`config.mk`:
```
export PLATFORM = asap7
export DESIGN_NAME = vga_dither_out
export DESIGN_NICKNAME = d
export VERILOG_FILES = /design/src/rtl/vga_dither_out.sv
export SDC_FILE = /design/constraint.sdc
export NUM_CORES = 1
export LEC_CHECK = 0
export ABC_AREA = 1
export ABC_CLOCK_PERIOD_IN_PS = 210
export BUFFER_PORTS_ARGS = -buffer_cell BUFx4_ASAP7_75t_R
export CORE_ASPECT_RATIO = 1.5
export CORE_MARGIN = 1.2
export CORE_UTILIZATION = 46
export CORNER = BC
export CTS_BUF_LIST = BUFx4_ASAP7_75t_R BUFx8_ASAP7_75t_R BUFx16f_ASAP7_75t_R
export CTS_CLUSTER_DIAMETER = 8
export DETAILED_ROUTE_END_ITERATION = 7
export GPL_TIMING_DRIVEN = 0
export MAX_ROUTING_LAYER = M5
export PLACE_DENSITY = 0.78
export SETUP_SLACK_MARGIN = 50.0
export SLEW_MARGIN = 10
export SYNTH_ARGS = -nofsm -noshare
export SYNTH_HDL_FRONTEND = slang
export SYNTH_SLANG_ARGS = --single-unit
```
`constraint.sdc`:
```
# times in ps, capacitances in fF
create_clock -name CLK_25MHZ -period 210 [get_ports CLK_25MHZ]
set_input_delay 42 -clock CLK_25MHZ [delete_from_list [all_inputs] [get_ports CLK_25MHZ]]
set_output_delay 42 -clock CLK_25MHZ [all_outputs]
set_load 1 [all_outputs]
```
`src/rtl/vga_dither_out.sv`:
```
// VGA colour output stage: reduces IN_W-bit RGB to OUT_W bits by truncation, rounding or
// 4x4 ordered dither, with syncs and blanking kept aligned through a 2-stage pipeline.
module vga_dither_out #(
  parameter int unsigned IN_W     = 8,
  parameter int unsigned OUT_W    = 4,
  parameter bit          SYNC_POL = 1'b0
) (
  input  logic             CLK_25MHZ,
  input  logic             RESET_N,
  input  logic [1:0]       MODE,
  input  logic             VGA_DE_IN,
  input  logic             VGA_HSYNC_IN,
  input  logic             VGA_VSYNC_IN,
  input  logic [IN_W-1:0]  VGA_RED_IN,
  input  logic [IN_W-1:0]  VGA_GREEN_IN,
  input  logic [IN_W-1:0]  VGA_BLUE_IN,
  output logic             VGA_HSYNC,
  output logic             VGA_VSYNC,
  output logic [OUT_W-1:0] VGA_RED,
  output logic [OUT_W-1:0] VGA_GREEN,
  output logic [OUT_W-1:0] VGA_BLUE,
  output logic [1:0]       MODE_ACTIVE
);

  if (OUT_W < 1 || OUT_W >= IN_W) begin : g_bad_width
    $error("vga_dither_out: OUT_W must satisfy 1 <= OUT_W < IN_W");
  end

  localparam int unsigned S      = IN_W - OUT_W;
  localparam int unsigned SumW   = IN_W + 1;
  localparam int unsigned WideW  = IN_W + 5;
  localparam int unsigned ShL    = (S >= 4) ? S - 4 : 0;
  localparam int unsigned ShR    = (S >= 4) ? 0 : 4 - S;
  localparam logic [IN_W:0] RoundBias = SumW'(1) << (S - 1);

  function automatic logic [3:0] bayer(input logic [1:0] y, input logic [1:0] x);
    logic [3:0] b;
    unique case ({y, x})
      4'h0: b = 4'd0;   4'h1: b = 4'd8;   4'h2: b = 4'd2;   4'h3: b = 4'd10;
      4'h4: b = 4'd12;  4'h5: b = 4'd4;   4'h6: b = 4'd14;  4'h7: b = 4'd6;
      4'h8: b = 4'd3;   4'h9: b = 4'd11;  4'ha: b = 4'd1;   4'hb: b = 4'd9;
      4'hc: b = 4'd15;  4'hd: b = 4'd7;   4'he: b = 4'd13;  default: b = 4'd5;
    endcase
    return b;
  endfunction

  // Keep only carry plus the top OUT_W bits; the low bits matter only through the carry.
  function automatic logic [OUT_W:0] biased(input logic [IN_W-1:0] c,
                                            input logic [IN_W:0]   bias);
    return (OUT_W + 1)'(({1'b0, c} + bias) >> S);
  endfunction

  function automatic logic [OUT_W-1:0] sat(input logic [OUT_W:0] s);
    return s[OUT_W] ? '1 : s[OUT_W-1:0];
  endfunction

  logic [1:0]       x_q, x_d, y_q, y_d, mode_q, mode_d;
  logic             de1_q, de1_d, hs1_q, hs1_d, vs1_q, vs1_d, black1_q, black1_d;
  logic [OUT_W:0]   r1_q, r1_d, g1_q, g1_d, b1_q, b1_d;
  logic             hs2_q, hs2_d, vs2_q, vs2_d;
  logic [OUT_W-1:0] r2_q, r2_d, g2_q, g2_d, b2_q, b2_d;
  logic [IN_W:0]    bias;
  logic             vs_act, blank;

  always_comb begin
    vs_act = (VGA_VSYNC_IN == SYNC_POL);
    x_d    = x_q;
    y_d    = y_q;
    mode_d = mode_q;
    if (VGA_DE_IN) begin
      x_d = x_q + 2'd1;
    end else if (de1_q) begin
      x_d = 2'd0;
      y_d = y_q + 2'd1;
    end
    if (vs_act) y_d = 2'd0;
    // vs1_q holds last cycle's VSYNC_IN, giving the inactive-to-active edge.
    if (vs_act && (vs1_q != SYNC_POL)) mode_d = MODE;

    unique case (mode_q)
      2'd1:    bias = RoundBias;
      2'd2:    bias = SumW'((WideW'(bayer(y_q, x_q)) << ShL) >> ShR);
      default: bias = '0;
    endcase

    de1_d    = VGA_DE_IN;
    hs1_d    = VGA_HSYNC_IN;
    vs1_d    = VGA_VSYNC_IN;
    black1_d = (mode_q == 2'd3);
    r1_d     = biased(VGA_RED_IN, bias);
    g1_d     = biased(VGA_GREEN_IN, bias);
    b1_d     = biased(VGA_BLUE_IN, bias);

    blank = !de1_q || black1_q;
    hs2_d = hs1_q;
    vs2_d = vs1_q;
    r2_d  = blank ? '0 : sat(r1_q);
    g2_d  = blank ? '0 : sat(g1_q);
    b2_d  = blank ? '0 : sat(b1_q);
  end

  always_ff @(posedge CLK_25MHZ) begin
    if (!RESET_N) begin
      x_q      <= '0;
      y_q      <= '0;
      mode_q   <= '0;
      de1_q    <= 1'b0;
      hs1_q    <= !SYNC_POL;
      vs1_q    <= !SYNC_POL;
      black1_q <= 1'b0;
      r1_q     <= '0;
      g1_q     <= '0;
      b1_q     <= '0;
      hs2_q    <= !SYNC_POL;
      vs2_q    <= !SYNC_POL;
      r2_q     <= '0;
      g2_q     <= '0;
      b2_q     <= '0;
    end else begin
      x_q      <= x_d;
      y_q      <= y_d;
      mode_q   <= mode_d;
      de1_q    <= de1_d;
      hs1_q    <= hs1_d;
      vs1_q    <= vs1_d;
      black1_q <= black1_d;
      r1_q     <= r1_d;
      g1_q     <= g1_d;
      b1_q     <= b1_d;
      hs2_q    <= hs2_d;
      vs2_q    <= vs2_d;
      r2_q     <= r2_d;
      g2_q     <= g2_d;
      b2_q     <= b2_d;
    end
  end

  assign VGA_HSYNC   = hs2_q;
  assign VGA_VSYNC   = vs2_q;
  assign VGA_RED     = r2_q;
  assign VGA_GREEN   = g2_q;
  assign VGA_BLUE    = b2_q;
  assign MODE_ACTIVE = mode_q;

endmodule

```
==> run summary, run 1 <==
The run finished with clean final reports. Critical path endpoint category: a flip-flop. 0 antenna diodes ended up in the layout. The initial core utilization came out at 0.480. The die width is 9.08 microns, and the overall fraction of global-route tracks in use is 0.0803. Setup repair after global routing could not meet its margin everywhere. The required time at the worst-slack endpoint is 244 ps. Class of the most critical hold timing path: input pin to flip-flop. The leading cell type in the layout, fill and taps excluded is INVx1_ASAP7_75t_R.

The total count of max-transition violations in the final report came out at 0. The sequential standard cell area came out at 11.4 sq um. The congestion estimate from routability-driven global placement came to 0.539. For the highest attainable clock frequency, the log shows 5.12 GHz. The largest net degree at the start of global routing is 12, and the power density over the cells is 14800 nW/um^2. For this run, the post-layout net count is 357. The signal on the critical path passes through NOR2x2, BUFx6f, NAND3x2, OAI21x1, NOR2x1, OAI21x1, AO21x1, NOR2x2.

Counting instances, the worst hold path has a depth of 2. TritonCTS built the clock tree. The worst hold path begins at VGA_BLUE_IN[4]. The cts-stage hold buffer count is 0, and the critical path arrival is 229 ps. For the DRC violation total after the first TritonRoute iteration, the log shows 45. The logs give 0 for the number of remaining DRC errors and 0 for the global-route congestion overflow total. Synthesis instantiated 27 different standard cells from the library. Measured in cells, the most critical reg-to-reg path has a length of 8.

The proportion of synthesized chip area in sequential cells is 0.370. Buffers placed on the I/O ports in this run total 45. In this run the cell area of the synthesized design comes to 30.7 sq um. The smallest clock period supported by the final layout is computed as 195 ps.

Across the routed clock network, the largest skew measured is 1.64 ps. The H-tree generated during clock tree synthesis spans 2 levels. After synthesis, the cell types taking the most area are DFFHQNx1_ASAP7_75t_R (37%), OAI21x1_ASAP7_75t_R (9.1%), INVx1_ASAP7_75t_R (8.3%). The critical register-to-register path startpoint is MODE_ACTIVE[1].

The area share of the leading cell type in the synthesized netlist is 0.370. On the worst path, the slowest cell contributes a delay of 56 ps. The total number of vias was 2043; the remaining antenna violation count after routing was 0.

The run gives 285 as the total nets after synthesis. The clock share of power was 0.273; the floorplan core area was 64.0 sq um. The total area of multi-input combinational cells is 16.8 sq um, and the clock-pin slew reported for the worst setup and hold paths after clock tree synthesis is 16 ps. Dividing the detail-routed via count by the number of cells gives 5.13.

The peak ir drop on the vdd network was 3860 uV; the internal power component was 440 uW. The slowest stage of the critical path is the DFFHQNx2_ASAP7_75t_R cell. For this run, the detailed router's first-pass iteration total came to 2. The tightest hold path in the finished design has a slack of 14.2 ps.

The number of top-level design ports was 47; the count of synthesis-stage warnings from yosys was 1. The period utilization is 0.930. Broken down by cell family, the worst path's largest delay share belongs to compound AO/OA/AOI/OAI gates. The logs give 0 for the final count of hold timing violations and 167 uW for the switching power. Clock tree synthesis found a total of 39 sinks. Highest net fanout along the worst path: 7.

The tree is rooted in a BUFx4_ASAP7_75t_R. The detailed placer's ending HPWL is 418 microns, and the clock latency reported for the late side of the worst-skew pair is 41 ps. The maximum root-to-sink buffer count is 2. Summed over all layers, the routed wires come to 510 microns. The number of CTS-inserted buffers came out at 5. Number of buffer and inverter stages on the critical path: 1. The worst register-to-register path ends at b1_q[1].

The floorplan step defined a die boundary enclosing 113 sq um. The static leakage was 0.0262 uW. At the pin with the least slew margin, the transition time is 56.0 ps. The final-layout setup total negative slack came out at 0 ps.

Type of the setup path with the least slack: flip-flop to flip-flop. The sequential group share of total power is 0.492, and the global-route wire length before repair is 884 microns. The endpoint of the worst hold path was b1_q[0]. The largest area contributor in the netlist is DFFHQNx1_ASAP7_75t_R.

The number of global-route vias before repair is 2161, and the number of fill cells is 334. Max-cap violations in this run came to 0. The gate count after technology mapping was 254.

The die height came out at 12.4 microns. The final standard cell utilization of the core came out at 0.641. In the layout the commonest cells are INVx1_ASAP7_75t_R (57), BUFx4_ASAP7_75t_R (50), DFFHQNx1_ASAP7_75t_R (35).

Relative to the synthesized area, the layout overhead comes to 33.4%. The fraction of layout instances using a drive strength above 1 is 0.405, and the mean instance size in the synthesized netlist is 0.121 sq um. Counting flops and latches in the post-synthesis netlist gives 39. Row generation in the floorplan step produced 36 rows.

The switching part of the total power is 0.275. For the combinational power share, the log shows 0.235. The per-cell routed wire length is 1.28 microns, and the number of endpoints failing setup at the final stage is 0.

Across all register-to-register paths, the minimum setup slack is 15 ps. The relative slew slack came out at 0.825. STA classifies the critical path startpoint as a flip-flop.
## area by class of cell
cell class,count,area share
Clock inverter,1,0.00142
Tap cell,72,0.0512
Buffer,6,0.0142
Inverter,62,0.0697
Clock buffer,6,0.0167
Timing Repair Buffer,65,0.160
Multi-Input combinational cell,147,0.409
Sequential cell,39,0.279
## power by group through the flow
stage | registers, uW | logic (uW) | clock network [uW]
global route | 299 | 149 | 176
global placement | 309 | 119 | 0
detailed placement | 309 | 121 | 0
floorplan | 308 | 81.5 | 0
CTS | 298 | 141 | 168
finish | 299 | 143 | 166
## state kept, by name, indices dropped and copies added, names as in the netlist, 2 cells and up
register     flops
g1_q             5
y_q              2
b1_q             5
VGA_GREEN        4
VGA_RED          4
x_q              2
r1_q             5
MODE_ACTIVE      2
VGA_BLUE         4
## stage by stage
step	worst slack [ps]	std cells	power (uW)	area, sq um
finish	14.7	398	607	41.0
detailed placement	-3.93	371	429	37.6
floorplan	8.86	254	390	30.9
global placement	-4.39	371	428	37.6
global route	9.84	398	624	41.0
CTS	15.8	396	607	40.8
## cell usage after synthesis
cell type / number
AND2x2_ASAP7_75t_R: 10
BUFx3_ASAP7_75t_R: 1
BUFx6f_ASAP7_75t_R: 1
INVx6_ASAP7_75t_R: 1
AND4x1_ASAP7_75t_R: 3
XOR2x2_ASAP7_75t_R: 2
NAND2x1_ASAP7_75t_R: 21
NAND3x1_ASAP7_75t_R: 10
AOI21x1_ASAP7_75t_R: 21
INVx2_ASAP7_75t_R: 2
NOR2x1_ASAP7_75t_R: 16
INVx3_ASAP7_75t_R: 1
OAI21x1_ASAP7_75t_R: 24
BUFx2_ASAP7_75t_R: 4
XNOR2x2_ASAP7_75t_R: 2
AO21x1_ASAP7_75t_R: 2
NAND2x2_ASAP7_75t_R: 1
NOR2x2_ASAP7_75t_R: 4
DFFHQNx1_ASAP7_75t_R: 39
OA21x2_ASAP7_75t_R: 12
OA211x2_ASAP7_75t_R: 3
INVx1_ASAP7_75t_R: 58
MAJx2_ASAP7_75t_R: 1
NOR3x1_ASAP7_75t_R: 2
OR2x2_ASAP7_75t_R: 3
OR4x1_ASAP7_75t_R: 2
AND3x1_ASAP7_75t_R: 8
## repair_timing
| action | 4_1_cts | 5_1_grt |
|---|---|---|
| pin swaps | 17 | 7 |
| cloned | 1 | 0 |
| setup buffers | 17 | 2 |
| setup endpoints to repair | 17 | 17 |
| resized for setup | 10 | 2 |
| hold endpoints to repair | 0 | 0 |
## how the worst max path moves through the flow
stage	start	end	cells after the start
after floorplan	MODE_ACTIVE[1]	b1_q[1]	8
after global placement	MODE_ACTIVE[1]	b1_q[1]	8
after detailed placement	MODE_ACTIVE[1]	b1_q[1]	8
after CTS	MODE_ACTIVE[1]	b1_q[1]	9
after global routing	MODE_ACTIVE[1]	b1_q[1]	8
final	MODE_ACTIVE[1]	b1_q[1]	8
## cell families after synthesis
family	synth area share
compound gates	0.228
xor+xnor	0.0209
fa+ha+maj	0.00427
buf+inv	0.110
flops	0.370
simple gates	0.268
## metal layers
layer | wire [microns] | track usage | vias to the layer above | share of wire
M7 | 0 | - | - | 0
M6 | 0 | - | 0 | 0
M5 | 30 | 0.0308 | 0 | 0.059
M4 | 31 | 0.0135 | 25 | 0.061
M3 | 292 | 0.150 | 71 | 0.57
M2 | 155 | 0.100 | 1019 | 0.30
M1 | - | - | 928 | -
(Power assumes the default switching activity.)
==> inputs of run 2 (changes only) <==
--- a/config.mk
+++ b/config.mk
@@ -6,8 +6,7 @@
 export NUM_CORES = 1
 export LEC_CHECK = 0
 export ABC_AREA = 1
-export ABC_CLOCK_PERIOD_IN_PS = 210
-export BUFFER_PORTS_ARGS = -buffer_cell BUFx4_ASAP7_75t_R
+export ABC_CLOCK_PERIOD_IN_PS = 175
 export CORE_ASPECT_RATIO = 1.5
 export CORE_MARGIN = 1.2
 export CORE_UTILIZATION = 46
@@ -15,9 +14,10 @@
 export CTS_BUF_LIST = BUFx4_ASAP7_75t_R BUFx8_ASAP7_75t_R BUFx16f_ASAP7_75t_R
 export CTS_CLUSTER_DIAMETER = 8
 export DETAILED_ROUTE_END_ITERATION = 7
+export DONT_BUFFER_PORTS = 1
 export GPL_TIMING_DRIVEN = 0
 export MAX_ROUTING_LAYER = M5
-export PLACE_DENSITY = 0.78
+export PLACE_DENSITY = 0.72
 export SETUP_SLACK_MARGIN = 50.0
 export SLEW_MARGIN = 10
 export SYNTH_ARGS = -nofsm -noshare
==> constraint.sdc (replaced) <==
# times in ps, capacitances in fF
create_clock -name CLK_25MHZ -period 175 [get_ports CLK_25MHZ]
set_input_delay 8.75 -clock CLK_25MHZ [delete_from_list [all_inputs] [get_ports CLK_25MHZ]]
set_output_delay 8.75 -clock CLK_25MHZ [all_outputs]
set_load 1 [all_outputs]
==> run 2 against run 1 <==
Flip-flop and latch count stayed put. Via count up 4.3%. The flow now finishes with violations (negative setup slack). Die area stayed put. Critical path depth increased by 1. Largest cell class unchanged. Clock-buffer cell count unchanged. Clock power rose by 21%. Hold slack lost 14 ps. Sequential share of layout area increased by 0.11 points. Sequential power grew 20%.
==> run summary, run 2 (synthesized netlist as in run 1, its figures left out) <==
For this design the static power due to leakage is 0.0251 uW. Data on the critical path arrives at its endpoint at 231 ps. For this design, the slowest cell found on the critical path is DFFHQNx2_ASAP7_75t_R. The startpoint of the lowest-slack hold path is VGA_GREEN_IN[1]. The remaining antenna violation count after routing was 0.

The run finished, with violations left. The power density over the cells is 17800 nW/um^2. TritonCTS built the clock tree. The run gives 335 as the number of fill cells.

Gate family responsible for the most delay along the worst path: simple AND/OR/NAND/NOR gates. Clock-pin slew was measured on the worst setup and hold paths at 17 ps. The fraction of layout instances using a drive strength above 1 was 0.435. Class of the most critical hold timing path: input pin to flip-flop. The final count of hold timing violations is 0.

The cell count along the critical path is 9. The top cell types in the final layout, fill and taps aside, are BUFx2_ASAP7_75t_R (62), INVx1_ASAP7_75t_R (56), DFFHQNx1_ASAP7_75t_R (35). The highest net fanout along the worst path came out at 7. The worst setup path is captured at a flip-flop. Capture point of the worst path: b1_q[1]. The tools report the TritonCTS sink count as 39.

The cell at the root of the clock tree was BUFx4_ASAP7_75t_R. The run gives 0 as the global-route congestion overflow total. Leaving out fill and tap cells, the most frequent cell in the layout is BUFx2_ASAP7_75t_R.

The tools report the peak ir drop on the vdd network as 5420 uV. The period utilization works out to 1.12. The relative slew slack is 0.822, and the post-synthesis to final-layout area growth is 32.9%.

Entering global routing, the biggest net connects 13 pins. Floorplan die area: 113 sq um. The critical path is of the flip-flop to flip-flop type.

The number of diodes added for antenna fixing is 0, and the largest stage delay on the critical path is 51 ps. In the final layout, the registers with the most flip-flops are b1_q: 5 flops, g1_q: 5 flops, r1_q: 5 flops. Transition time of the tightest slew-check pin: 57.1 ps. The final reports fail on negative setup slack.

The setup slack after layout is -21.2 ps. The sequential group share of total power came out at 0.493. STA puts the critical path data required time at 209 ps. Tracing the worst setup path back leads to its startpoint at MODE_ACTIVE[0]. After floorplanning, the core was sized to cover 64.0 sq um. The number of levels the H-tree was split into was 2; the number of endpoints failing setup at the final stage was 15. Across all register-to-register paths, the minimum setup slack is -21 ps.

The number of global-route vias before repair was 2256; the minimum period implied by the final worst setup slack was 196 ps. The number of remaining DRC errors was 0; the number of search-and-repair iterations in the first detailed-routing pass was 4. The per-cell routed wire length came out at 1.36 microns. The die is 12.4 microns tall. The logs give 0.0860 for the overall fraction of global-route tracks in use and 47 for the number of top-level design ports.

Summed over all nets, the switching power comes to 212 uW. The internal power component came out at 515 uW. The via density per instance came out at 5.20. The combinational power share came out at 0.231. The tools report the clock latency reported for the late side of the worst-skew pair as 41 ps.

Walking the worst path, the cells encountered are INVx3, NOR2x2, BUFx6f, NAND3x2, NOR2x1, NOR2x1, OAI21x1, AO21x1, NOR2x2. Number of cells on the worst reg-to-reg path: 9. Global-route wire length before repair: 958 microns. For this run, the top clock speed supported by timing is 5.10 GHz. The design draws 727 uW. The net count of the finished layout is 368. Total number of vias: 2130. The die is 9.08 microns wide. The HPWL after detailed placement is 418 microns.

Counting along the longest clock path gives a buffer depth of 2. Switching part of the total power: 0.291. Between clock sinks in the finished design, the worst skew comes to 2.03 ps. The logs give 0.480 for the initial core utilization and 0.557 for the global placement routability congestion. The DRC violation total after the first TritonRoute iteration came out at 11. The end of the worst register-to-register path is b1_q[1].

Buffers placed on the I/O ports in this run total 0. The startpoint identified for the worst register-to-register timing path is MODE_ACTIVE[0]. Summed over all layers, the routed wires come to 557 microns. The number of buffers and inverters on the critical path is 2. The run gives 0 as the total count of max-transition violations in the final report.

The number of CTS-inserted buffers is 5, and the clock share of power is 0.276. The worst setup path is launched from a flip-flop. Setup repair after global routing could not meet its margin everywhere. The tool flagged a number of max-cap violations equal to 0. The row count came out at 36. The tools report the worst-case hold slack as 0.675 ps.
run 2: metal layers:
layer,track usage,vias up,routed length [microns]
M1,-,949,-
M2,0.121,1065,184
M3,0.147,91,292
M4,0.0211,25,49
M5,0.0293,0,30
M6,-,0,0
M7,-,-,0
run 2: what timing repair did:
item	4_1_cts	5_1_grt
endpoints found under the setup margin	27	17
hold endpoints to repair	26	1
hold buffers	58	1
pin swaps	35	12
setup buffers	15	1
cloned	1	0
resized for setup	18	1
run 2: worst min-delay path by stage:
| stage | endpoint | cells after the start |
|---|---|---|
| 2_1_floorplan | b1_q[0] | 1 |
| 3_3_place_gp | b1_q[0] | 1 |
| 3_5_place_dp | b1_q[0] | 1 |
| 4_1_cts | b1_q[2] | 5 |
| 5_1_grt | MODE_ACTIVE[1] | 3 |
| 6_report | g1_q[4] | 5 |
run 2: layout make-up:
class	instances	area (sq um)	area share
multi-input combinational	147	17.0	0.415
tap	72	2.10	0.0514
inverter	62	2.87	0.0703
clock inverter	2	0.146	0.00357
sequential	39	11.4	0.280
clock buffer	6	0.612	0.0150
timing repair buffer	76	6.15	0.151
buffer	6	0.583	0.0143
run 2: power by group through the flow:
stage / Clock [uW] / Sequential [uW] / Combinational, uW
final: 201 / 358 / 168
after global routing: 213 / 358 / 176
after CTS: 203 / 358 / 166
after detailed placement: 0 / 370 / 106
after global placement: 0 / 370 / 105
after floorplan: 0 / 370 / 97.8
run 2: per-stage QoR:
step / utilization / setup slack, ps / std cells / TNS (ps) / instance area [sq um]
floorplan: - / -26.1 / 254 / -273 / 30.9
global placement: 0.516 / -39.9 / 326 / -457 / 33.0
detailed placement: 0.516 / -41.3 / 326 / -476 / 33.0
CTS: 0.635 / -21.2 / 408 / -231 / 40.7
global route: 0.638 / -29.4 / 410 / -377 / 40.9
finish: 0.638 / -21.2 / 410 / -251 / 40.9
run 2: worst register-to-register path, stage delays in order, from the launching register on:
cell                  delay, ps
DFFHQNx2_ASAP7_75t_R         51
INVx3_ASAP7_75t_R            14
NOR2x2_ASAP7_75t_R           14
BUFx6f_ASAP7_75t_R           21
NAND3x2_ASAP7_75t_R          13
NOR2x1_ASAP7_75t_R           11
NOR2x1_ASAP7_75t_R           10
OAI21x1_ASAP7_75t_R          21
AO21x1_ASAP7_75t_R           27
NOR2x2_ASAP7_75t_R            8
==> inputs of run 3 (changes only) <==
--- a/config.mk
+++ b/config.mk
@@ -19,6 +19,7 @@
 export MAX_ROUTING_LAYER = M5
 export PLACE_DENSITY = 0.72
 export SETUP_SLACK_MARGIN = 50.0
+export SKIP_CTS_REPAIR_TIMING = 1
 export SLEW_MARGIN = 10
 export SYNTH_ARGS = -nofsm -noshare
 export SYNTH_HDL_FRONTEND = slang
==> constraint.sdc (replaced) <==
# times in ps, capacitances in fF
create_clock -name CLK_25MHZ -period 175 [get_ports CLK_25MHZ]
set_input_delay 52.5 -clock CLK_25MHZ [delete_from_list [all_inputs] [get_ports CLK_25MHZ]]
set_output_delay 52.5 -clock CLK_25MHZ [all_outputs]
set_load 1 [all_outputs]
==> run 3 against run 2 <==
The run still ends with negative setup slack unresolved. Highest routed layer unchanged. Global-route usage is 1.6 points lower. Hold slack improved by 4.1 ps. Total power decreased by 0.86%. Via count is 12% lower. Design area shrank 12%. Combinational power fell by 26%. Routed wire length fell by 14%. Register-to-register slack worse by 7 ps. Utilization shrank 7.9 points. First-iteration DRC count is 27% higher. Critical endpoint is now r1_q[3]. Worst setup slack got worse by 7.3 ps. Clock power rose by 18%.
==> run summary, run 3 (synthesized netlist as in run 1, its figures left out) <==
The post-route total power is 721 uW, and the port buffer count is 0. For the global-route congestion overflow total, the log shows 0. The run gives 14 as the DRC violation total after the first TritonRoute iteration.

The global-route wire length before repair came out at 773 microns. Power spread over the standard cell area amounts to 20100 nW/um^2. The total number of nets in the final design came out at 307. In the final layout, the registers with the most flip-flops are b1_q: 5 flops, g1_q: 5 flops, r1_q: 5 flops. The logs give 0 for the final count of hold timing violations and 0 for the number of diodes added for antenna fixing. In this design, the largest share of critical-path delay is due to buffers and inverters. The highest attainable clock frequency was 4.91 GHz. The worst setup path is captured at a flip-flop. The floorplan step defined a die boundary enclosing 113 sq um. At the pin with the least slew margin, the transition time is 45.3 ps.

From bottom edge to top edge, the die measures 12.4 microns. The H-tree was split into 2 levels. Data on the critical path is required at its endpoint by 206 ps.

The number of global-route vias before repair is 1782. VDD sags by at most 5340 uV. The largest stage delay on the critical path was 51 ps; the detailed placer's ending HPWL was 397 microns. The critical path is of the flip-flop to flip-flop type. The launching element type of the critical path is a flip-flop.

The logs give 0.859 for the relative slew slack and 47 for the number of top-level design ports. Global placement routability congestion: 0.518. For this block, the routed nets add up to 477 microns of wire. Overall fraction of global-route tracks in use: 0.0705. The die width was 9.08 microns; the placed cell count was 326. For the TritonCTS sink count, the log shows 39.

Clock latency reported for the late side of the worst-skew pair: 41 ps. Leaving out fill and tap cells, the most frequent cells in the layout are INVx1_ASAP7_75t_R (55), DFFHQNx1_ASAP7_75t_R (37), OAI21x1_ASAP7_75t_R (24). Setup slack after layout: -28.6 ps. In this run the core area contains 36 standard-cell rows. Leading cell type in the layout, fill and taps excluded: INVx1_ASAP7_75t_R. For the largest net degree at the start of global routing, the log shows 12. In this run the worst hold path is classified as input pin to flip-flop. The fraction of layout instances using a drive strength above 1 came out at 0.285.

Summed over all cells, the static leakage comes to 0.0216 uW. Across all hold checks on the routed design, the worst slack comes to 4.76 ps. The period utilization was 1.16.

The first TritonRoute pass finished after 2 iterations. Traced cell by cell, the critical path runs through INVx3, NOR2x2, BUFx6f, NAND2x2, OAI21x1, NOR2x1, OAI21x1, BUFx3, NAND3x1, AOI21x1. Dividing the detail-routed via count by the number of cells gives 5.36. Library cell contributing the largest single delay on the critical path: DFFHQNx2_ASAP7_75t_R. Data on the critical path arrives at its endpoint at 235 ps. Counting the buffers created by CTS gives 5. Number of remaining DRC errors: 0. Most used cell along the critical path: OAI21x1_ASAP7_75t_R. The number of buffer and inverter stages on the critical path is 3. The count of max-cap constraint violations was 0. Cell at the root of the clock tree: BUFx4_ASAP7_75t_R. The maximum root-to-sink buffer count came out at 2.

After detailed routing, the average wire length per cell comes to 1.37 microns. The flow ran to the end, but the final reports show violations. The final reports fail on negative setup slack. The finished layout holds 349 standard cells, fillers aside. The highest net fanout along the worst path works out to 7. After floorplanning, the core was sized to cover 64.0 sq um.

Across the routed clock network, the largest skew measured is 2.16 ps. Setup repair after global routing could not meet its margin everywhere. TritonCTS built the clock tree.

The clock-pin slew reported for the worst setup and hold paths after clock tree synthesis came out at 17 ps. Setup violations remaining at the end of the flow were counted as 15. The total count of max-transition violations in the final report is 0, and the post-synthesis to final-layout area growth is 16.5%.

The number of fill cells was 375. The remaining antenna violation count after routing is 0. For the final standard cell utilization of the core, the log shows 0.559. For the initial core utilization, the log shows 0.480. The detailed router placed 1870 vias in this run. Counting I/O delays and the setup requirement, the final critical path takes 204 ps.
-- run 3: final timing paths --
kind | slack, ps | startpoint | to | cells after the start
max | -29 | MODE_ACTIVE[0] | r1_q[3] | 10
min | 5 | VGA_BLUE_IN[4] | b1_q[0] | 1
max reg2reg | -29 | MODE_ACTIVE[0] | r1_q[3] | 10
min reg2reg | 31 | hs1_q | VGA_HSYNC | 1
-- run 3: power breakdown --
group | internal [uW] | leakage, uW | switching [uW]
logic | 54.3 | 0.0146 | 71.0
clock network | 133 | 0.000761 | 104
registers | 350 | 0.00630 | 8.61
-- run 3: per-layer routing --
layer | wire length (microns) | track usage | vias to the layer above
M6 | 0 | - | 0
M3 | 241 | 0.111 | 77
M4 | 44 | 0.0211 | 23
M5 | 41 | 0.0334 | 0
M1 | - | - | 832
M2 | 148 | 0.0993 | 938
M7 | 0 | - | -
-- run 3: layout make-up --
cell class              count  area (sq um)  area share
well taps                  72          2.10      0.0586
clock buffers               8         0.962      0.0269
repair buffers             15          1.49      0.0415
inverters                  62          2.89      0.0806
multi-input cells         147          16.3       0.454
plain buffers               6         0.714      0.0200
flip-flops and latches     39          11.4       0.318
-- run 3: per-stage QoR --
stage | instance area, sq um | setup WS [ps] | TNS [ps]
after floorplan | 31.1 | -26.1 | -270
after global placement | 33.2 | -39.2 | -452
after detailed placement | 33.2 | -40.2 | -459
after CTS | 34.1 | -37.8 | -422
after global routing | 35.8 | -36.9 | -416
final | 35.8 | -28.6 | -298
